<file path="src/rtl/rv_regfile_pkg.sv">
// Shared definitions for the integer register file and its busy scoreboard.
package rv_regfile_pkg;
  localparam int XLEN_DEF = 32;
  localparam int NREG_DEF = 32;
  localparam int AW_DEF   = $clog2(NREG_DEF);

  typedef logic [AW_DEF-1:0] reg_addr_t;

  // x0 is hardwired to zero and never holds a producer
  localparam int ZERO_REG = 0;

  // Widest bit vector the population count accepts; callers zero-extend
  localparam int POP_MAX = 1024;

  function automatic int unsigned popcount(input logic [POP_MAX-1:0] v);
    int unsigned c;
    c = 0;
    for (int i = 0; i < POP_MAX; i++) c += 32'(v[i]);
    return c;
  endfunction
endpackage

</file>
<file path="src/rtl/marcador_ocupado.sv">
// Busy scoreboard: one pending-producer bit per register plus registered count.
module marcador_ocupado
  import rv_regfile_pkg::*;
#(
  parameter  int NREG = NREG_DEF,
  localparam int AW   = $clog2(NREG)
) (
  input  logic            clk,
  input  logic            rst_n,
  input  logic            issue_en,
  input  logic [AW-1:0]   issue_rd,
  input  logic            we,
  input  logic [AW-1:0]   waddr,
  output logic [NREG-1:0] busy,
  output logic [AW:0]     busy_cnt
);
  logic [NREG-1:0]    r_busy;
  logic [AW:0]        r_cnt;
  logic [NREG-1:0]    w_busy_nxt;
  logic [POP_MAX-1:0] w_ext;
  logic [AW:0]        w_pop;

  // Next busy vector: a new issue beats a completing write to the same register
  always_comb begin
    w_busy_nxt = r_busy;
    for (int r = 1; r < NREG; r++) begin
      if (issue_en && issue_rd == AW'(r))  w_busy_nxt[r] = 1'b1;
      else if (we && waddr == AW'(r))      w_busy_nxt[r] = 1'b0;
    end
    w_busy_nxt[ZERO_REG] = 1'b0;
  end

  // Count of the bits about to be stored, so the count tracks them edge for edge
  always_comb begin
    w_ext              = '0;
    w_ext[NREG-1:0]    = w_busy_nxt;
    w_pop              = (AW+1)'(popcount(w_ext));
  end

  // Scoreboard state, cleared asynchronously
  always_ff @(posedge clk or negedge rst_n) begin
    if (!rst_n) begin
      r_busy <= '0;
      r_cnt  <= '0;
    end else begin
      r_busy <= w_busy_nxt;
      r_cnt  <= w_pop;
    end
  end

  assign busy     = r_busy;
  assign busy_cnt = r_cnt;
endmodule

</file>
<file path="src/rtl/registros_multipuerto.sv">
// Integer register file: NREAD combinational reads, one write, x0 = 0, busy scoreboard.
module registros_multipuerto
  import rv_regfile_pkg::*;
#(
  parameter  int XLEN   = XLEN_DEF,
  parameter  int NREG   = NREG_DEF,
  parameter  int NREAD  = 2,
  parameter  int BYPASS = 1,
  localparam int AW     = $clog2(NREG)
) (
  input  logic                  clk,
  input  logic                  rst_n,
  input  logic                  we,
  input  logic [AW-1:0]         waddr,
  input  logic [XLEN-1:0]       wdata,
  input  logic [NREAD*AW-1:0]   raddr,
  output logic [NREAD*XLEN-1:0] rdata,
  output logic [NREAD-1:0]      rbusy,
  input  logic                  issue_en,
  input  logic [AW-1:0]         issue_rd,
  output logic [AW:0]           busy_cnt
);
  logic [NREG-1:0][XLEN-1:0] r_mem;
  logic [NREG-1:0]           w_busy;
  logic                      w_wr_ok;

  assign w_wr_ok = we && (waddr != AW'(ZERO_REG));

  // Storage; entry 0 is never written so it keeps its reset value of zero
  always_ff @(posedge clk or negedge rst_n) begin
    if (!rst_n)       r_mem        <= '0;
    else if (w_wr_ok) r_mem[waddr] <= wdata;
  end

  marcador_ocupado #(.NREG(NREG)) u_marcador (
    .clk      (clk),
    .rst_n    (rst_n),
    .issue_en (issue_en),
    .issue_rd (issue_rd),
    .we       (we),
    .waddr    (waddr),
    .busy     (w_busy),
    .busy_cnt (busy_cnt)
  );

  // Per-port read mux with optional write forwarding
  for (genvar gi = 0; gi < NREAD; gi++) begin : g_rd
    logic [AW-1:0] w_ra;
    logic          w_zero, w_hit, w_iss;
    assign w_ra   = raddr[gi*AW +: AW];
    assign w_zero = (w_ra == AW'(ZERO_REG));
    assign w_hit  = (BYPASS != 0) && we && (waddr == w_ra);
    assign w_iss  = issue_en && (issue_rd == w_ra);

    assign rdata[gi*XLEN +: XLEN] = w_zero ? '0 : (w_hit ? wdata : r_mem[w_ra]);
    // A forwarded write completes the producer now, unless a new one issues alongside
    assign rbusy[gi] = w_busy[w_ra] & ~(w_hit & ~w_iss);
  end
endmodule
</file>
<file path="config.mk">
export PLATFORM = asap7
export DESIGN_NAME = registros_multipuerto
export DESIGN_NICKNAME = d
export VERILOG_FILES = /design/src/rtl/rv_regfile_pkg.sv /design/src/rtl/marcador_ocupado.sv /design/src/rtl/registros_multipuerto.sv
export SDC_FILE = /design/constraint.sdc
export NUM_CORES = 2
export LEC_CHECK = 0
export BUFFER_PORTS_ARGS = -buffer_cell BUFx4_ASAP7_75t_R
export CAP_MARGIN = 20
export CORE_AREA = 2 2 44.3 44.5
export CORNER = TC
export DETAILED_ROUTE_END_ITERATION = 8
export DIE_AREA = 0 0 46.3 46.5
export HOLD_SLACK_MARGIN = 5.0
export PLACE_DENSITY = 0.81
export SYNTH_ARGS = -nofsm -noshare
export SYNTH_HDL_FRONTEND = slang
export SYNTH_SLANG_ARGS = --single-unit
</file>
<file path="constraint.sdc">
# times in ps, capacitances in fF
create_clock -name clk -period 1561 [get_ports clk]
set_clock_uncertainty 15 [all_clocks]
set_input_delay 312.2 -clock clk [delete_from_list [all_inputs] [get_ports clk]]
set_output_delay 312.2 -clock clk [all_outputs]
set_load 1 [all_outputs]
</file>
Yosys cells after proc, flatten, opt, wreduce, memory -nomap -nowiden
Cells that the tools add are included.

word-level totals
  word-level logic and storage cells = 290
  bits in registers = 1061

operators by class
  muxes and demuxes = 77
  magnitude comparators = 4
  bitwise gates (word level) = 8
  reduce and logical (&&, ||, !) cells = 71
  equal/unequal tests = 66
  add/subtract/negate cells = 30

operator list
  cell                                                 count
  bitwise mux 1024 bit                                 1
  binary-select mux 32 bit (select 5 bit)              2
  two-way mux 32 bit                                   7
  adder 6 x 1 -> 6 bit                                 29
  demux 32 bit (select 5 bit)                          1
  == test 5 bit, second input constant                 32
  == test 5 x 4 -> 1 bit, second input constant        16
  logical AND 1 bit                                    68
  two-way mux 1 bit                                    64
  == test 5 x 3 -> 1 bit, second input constant        8
  == test 5 x 2 -> 1 bit, second input constant        4
  == test 5 bit                                        4
  < comparator 5 x 6 -> 1 bit, second input constant   3
  binary-select mux 1 bit (select 5 bit)               2
  == test 5 x 1 -> 1 bit, second input constant        2
  logical NOT 5 bit                                    2
  >= comparator 5 x 1 -> 1 bit, second input constant  1
  nonzero test 5 bit                                   1
  bitwise AND 1 bit                                    4
  NOT 1 bit                                            4
  adder 1 x 1 -> 2 bit                                 1

Depth between registers and ports, before layout
  word-level depth = 34
  gate-level depth with buffers = 24
  depth with buffers taken out = 21

By module
From an unflattened synthesis, not the netlist that was laid out.

unflattened totals
  cells, all modules = 7353
  area, all modules = 956.040 µm²

by module, submodules not included
  module                 instances  cells each  sequential area each (µm²)  area an instance (µm²)
  registros_multipuerto  1          7103        376.047                     922.447
  marcador_ocupado       1          250         13.647                      33.592

Least setup slack after synthesis
No wires, ideal clock.

  path type = input-to-reg
  from = input waddr[2]
  to = register u_marcador.r_cnt[3], in the netlist u_marcador.busy_cnt[3]
  arrival = 1091.1 ps
  setup slack = 436.1 ps
  cell stages on the path = 23
  path buffers = 3
  setup time = 18.8 ps
  cells stage by stage = BUFx2 -> INVx1 -> AND2x2 -> AND3x1 -> BUFx2 -> BUFx2 -> OAI22x1 -> FAx1 -> XOR2x2 -> FAx1 -> INVx1 -> FAx1 -> INVx1 -> FAx1 -> INVx1 -> FAx1 -> INVx1 -> FAx1 -> NOR2x1 -> FAx1 -> FAx1 -> XNOR2x2 -> XNOR2x2

on the way
  elaborated cells between the ends (all ways) = 154

RTL lines
  element                             line                         source
  start: declaration                  registros_multipuerto.sv:14  input logic [AW-1:0] waddr,
  == test 5 x 2 -> 1 bit              marcador_ocupado.sv:28       else if (we && waddr == AW'(r)) w_busy_nxt[r] = 1'b0;
  logical AND 1 bit                   marcador_ocupado.sv:28
  two-way mux 1 bit                   marcador_ocupado.sv:28
  two-way mux 1 bit                   marcador_ocupado.sv:27       if (issue_en && issue_rd == AW'(r)) w_busy_nxt[r] = 1'b1;
  net u_marcador.w_busy_nxt[3]        marcador_ocupado.sv:19       logic [NREG-1:0] w_busy_nxt;
  adder 6 x 1 -> 6 bit (29 in a row)  rv_regfile_pkg.sv:18         for (int i = 0; i < POP_MAX; i++) c += 32'(v[i]);
  net u_marcador.w_pop[3]             marcador_ocupado.sv:21       logic [AW:0] w_pop;
  end signal: assignment              marcador_ocupado.sv:47       r_cnt <= w_pop;
  end: declaration                    marcador_ocupado.sv:18       logic [AW:0] r_cnt;

The timed path passes the listed nets, and every way through them passes these cells.
A chain may end at the register's enable or synchronous reset.

Worst setup path after layout
  from = input raddr[5]
  to = output rdata[45]

on the way
  word-level cells in the longest chain between the ends = 4
  elaborated cells between the ends (all ways) = 7

ends and longest elaborated chain
  element                                                                               line                                                      source
  start: declaration                                                                    registros_multipuerto.sv:16                               input logic [NREAD*AW-1:0] raddr,
  binary-select mux 32 bit (select 5 bit) / == test 5 bit (equally long branches)       registros_multipuerto.sv:55, registros_multipuerto.sv:52
  two-way mux 32 bit (not written as such) / logical AND 1 bit (equally long branches)  registros_multipuerto.sv:55, registros_multipuerto.sv:52
  two-way mux 32 bit                                                                    registros_multipuerto.sv:55                               assign rdata[gi*XLEN +: XLEN] = w_zero ? '0 : (w_hit ? wdata : r_mem[w_ra]);
  two-way mux 32 bit *                                                                  registros_multipuerto.sv:55
  end: declaration                                                                      registros_multipuerto.sv:17                               output logic [NREAD*XLEN-1:0] rdata,

Every way passes the cells marked *; elsewhere a longest branch is shown, timed or not. The select of a mux whose other input is x is not followed.

==> reports/results.md <==
## Status
• **result of the run** complete, but fails checks
• **violations in the final reports** slew limit

## Routing
• **routed via count** 76.9k
• **via density per instance** 9.19
• **number of antenna-violating nets in the routed design** 0
• **first-pass detailed-route iteration total** 6
• **number of design rule violations left after detail routing** 0
• **Iteration-0 DRC Markers** 2863
• **total length of routed wires** 29600 µm
• **drt wl/cell** 3.54 µm

## Global route
• **Global Route M3 Usage** 0.320
• **layer with the highest usage after global routing** M2
• **global route total overflow** 0
• **M2 Use GR** 0.350
• **GR M4 Demand/Resource** 0.0622
• **aggregate global-route resource usage** 0.158
• **pin count of the biggest net entering global routing** 168
• **wire length of the first global-routing pass** 41700 µm
• **vias in the first global route** 64.6k

## Layout
• **Synth-to-Final Area Change** 5.52%
• **multi-input gate area in the final layout** 493 µm²
• **register area** 390 µm²
• **n_diodes** 0
• **most frequent cells in the layout** AO21x1 (1301), NOR2x1 (1036), DFFASRHQNx1 (1028), TIEHIx1 (1028), OA211x2 (716)
• **final cell count without fillers** 8361
• **leading cell type in the layout, fill and taps excluded** AO21x1
• **layout cell share with drive strength beyond 1** 0.211
• **number of nets in the layout** 8003
• **fill cell instance count of the final layout** 8630

## Power
• **Leakage** 641 nW
• **Max rail drop VDD** 5.30 mV
• **power per cell area** 2890 nW/µm²

## Worst setup path
• **kind of end point of the critical path** output pin
• **launching element type of the critical path** input pin
• **Worst EP required** 1234 ps
• **Worst path max stage delay** 93 ps
• **kind of cell adding the most delay to the critical path** buffers and inverters
• **largest fanout of any net on the critical path** 96
• **Crit-path slowest cell** OA211x2
• **start-to-end type of the worst setup path** in2out
• **cell-by-cell listing of the critical path** BUFx12 > BUFx10 > BUFx24 > BUFx3 > OA211x2 > AOI211x1 > AO221x1 > AOI22x1 > AO32x1 > BUFx4
• **arrival time of the worst setup path** 884 ps
• **Bufs and invs on worst path** 5

## STA
• **Final Max Slew Viols** 75
• **shortest clock period the worst path allows after layout** 1211 ps
• **accumulated negative setup slack** 0 ps
• **final period utilization** 0.776
• **highest attainable clock frequency** 0.826 GHz
• **Worst-Margin Slew** 356 ps
• **number of endpoints failing setup at the final stage** 0
• **Final Hold Viols** 0
• **relative slew slack** -0.113
• **unrepaired setup endpoints after global routing** no

## Die
• **top-level I/O count** 128
• **total number of placement rows** 156
• **starting density of the core** 0.540
• **Die Y** 46.5 µm
• **full die area** 2150 µm²
• **overall die width** 46.3 µm
• **Core Region** 1780 µm²

## Clock tree
• **H-tree depth** 2
• **hold buffer count at cts** 0
• **clock-pin slew on the worst setup and hold paths** 17 ps
• **Longest Clk Path Bufs** 3
• **CTS tree** built
• **Resize count post-CTS** 0
• **Root Buffer Master** BUFx8
• **total CTS buffers** 57
• **later-pin clock latency in the skew report** 119 ps
• **number of clock sinks seen by CTS** 1028
• **postcts setup bufs** 0

## Placement
• **final RePlAce weighted congestion** 0.613
• **DPL Wire Length** 17000 µm
• **Placed Cells** 8253
• **total of buffers placed on input and output ports** 126

## Synth
• **number of instances in the synthesized netlist** 7338
• **Async SR Flop Fraction** 1.00
• **dominant synthesized flop cell** DFFASRHQNx1
• **share of the yosys chip area belonging to registers** 0.406
• **Syn Area/Cell** 0.131 µm²
• **number of register bits inferred by synthesis** 1028
• **cell area after technology mapping** 960 µm²
• **YS warnings** 1
• **synth unique cells** 41

## Run
• **number of violations of the max-capacitance limit** 0

## Hold path
• **Min-Delay Path Class** reg2reg

==> worst paths after layout <==
check | startpoint | to | slack (ps) | cells after the start
hold / removal | u_marcador.busy[29] | u_marcador.busy[29] | 49 | 1
min in group asynchronous | rst_n | r_mem[854] | 172 | 1
setup / recovery | raddr[5] | rdata[45] | 350 | 10
max in group asynchronous | rst_n | r_mem[871] | 968 | 4
setup reg to reg | u_marcador.busy[3] | u_marcador.busy_cnt[3] | 758 | 17
hold reg to reg | u_marcador.busy[29] | u_marcador.busy[29] | 49 | 1
==> through the flow <==
stage | cell area, µm² | hold WS, ps | utilization | total power (W) | worst slack [ps]
4_1_cts | 1010 | 48.2 | 0.569 | 0.00290 | 402
6_report | 1010 | 49.3 | 0.570 | 0.00292 | 350
2_1_floorplan | 1010 | 45.1 | - | 0.00217 | 436
3_3_place_gp | 988 | 49.8 | 0.555 | 0.00230 | 347
3_5_place_dp | 988 | 48.3 | 0.555 | 0.00232 | 336
5_1_grt | 1010 | 49.6 | 0.570 | 0.00300 | 357
==> cells by family after synthesis <==
family,count (synthesis),share of synthesized area
DFF,1028,0.406
other,2,0.0000911
buffers and inverters,1267,0.0810
and+or+nand+nor,2436,0.224
xor gates and xnor gates,23,0.00384
AOI/OAI and AO/OA,2556,0.280
adders and majority gates,26,0.00537
==> Yosys cell counts (5+ instances only) <==
master          n  area, µm²
AND2x2        257       22.5
AND3x1        107       9.36
AND4x1         11       1.12
AO21x1       1301        114
AO221x1        73       10.6
AO222x2         5      0.875
AO22x1         16       2.10
AO32x1         24       2.80
AO33x2          9       1.31
AOI211x1       35       6.12
AOI21x1         5      0.583
AOI22x1        50       7.29
BUFx2         676       49.3
BUFx3          48       4.20
BUFx6f          5      0.729
DFFASRHQNx1  1028        390
FAx1           24       4.90
INVx1         536       23.4
NAND2x1       687       60.1
NOR2x1       1036       90.6
OA211x2       716       83.5
OA21x2        165       16.8
OA22x2         10       1.46
OA31x2         28       6.12
OA33x2         20       2.92
OAI21x1        63       7.35
OAI22x1        33       4.81
OR2x2         100       8.75
OR3x1         162       14.2
OR4x1          64       6.53
OR5x1           8      0.933
XNOR2x2        20       3.21
==> layout make-up <==
type                    instances  share of cell area
multi-input cells            5041               0.486
clock inverters                19             0.00224
flip-flops and latches       1028               0.385
inverters                     537              0.0234
tie cells                    1029              0.0444
clock buffers                  87              0.0221
well taps                     391              0.0113
repair buffers                229              0.0257
==> flip-flops by register name, indices dropped and copies added, names as in the netlist <==
register	flops
u_marcador.busy	31
r_mem	992
u_marcador.busy_cnt	5
==> worst reg2reg max path, delay by kind of cell, from the launching register on <==
family	cells	stage delay [ps]
compound gates	1	33
buf+inv	4	89
flops	1	76
simple gates	1	27
xor+xnor	3	123
fa+ha+maj	8	421
==> power breakdown <==
part / internal [W] / total (W) / switching, W
logic: 0.000602 / 0.00114 / 0.000536
clock network: 0.000307 / 0.000601 / 0.000294
registers: 0.000984 / 0.00118 / 0.000200
==> metal layers <==
metal,up-vias,routed length (µm)
M1,25100,-
M2,41500,7720
M3,9270,14100
M4,953,6450
M5,61,1220
M6,13,74
M7,-,50
Power figures use the tool's default switching activity.
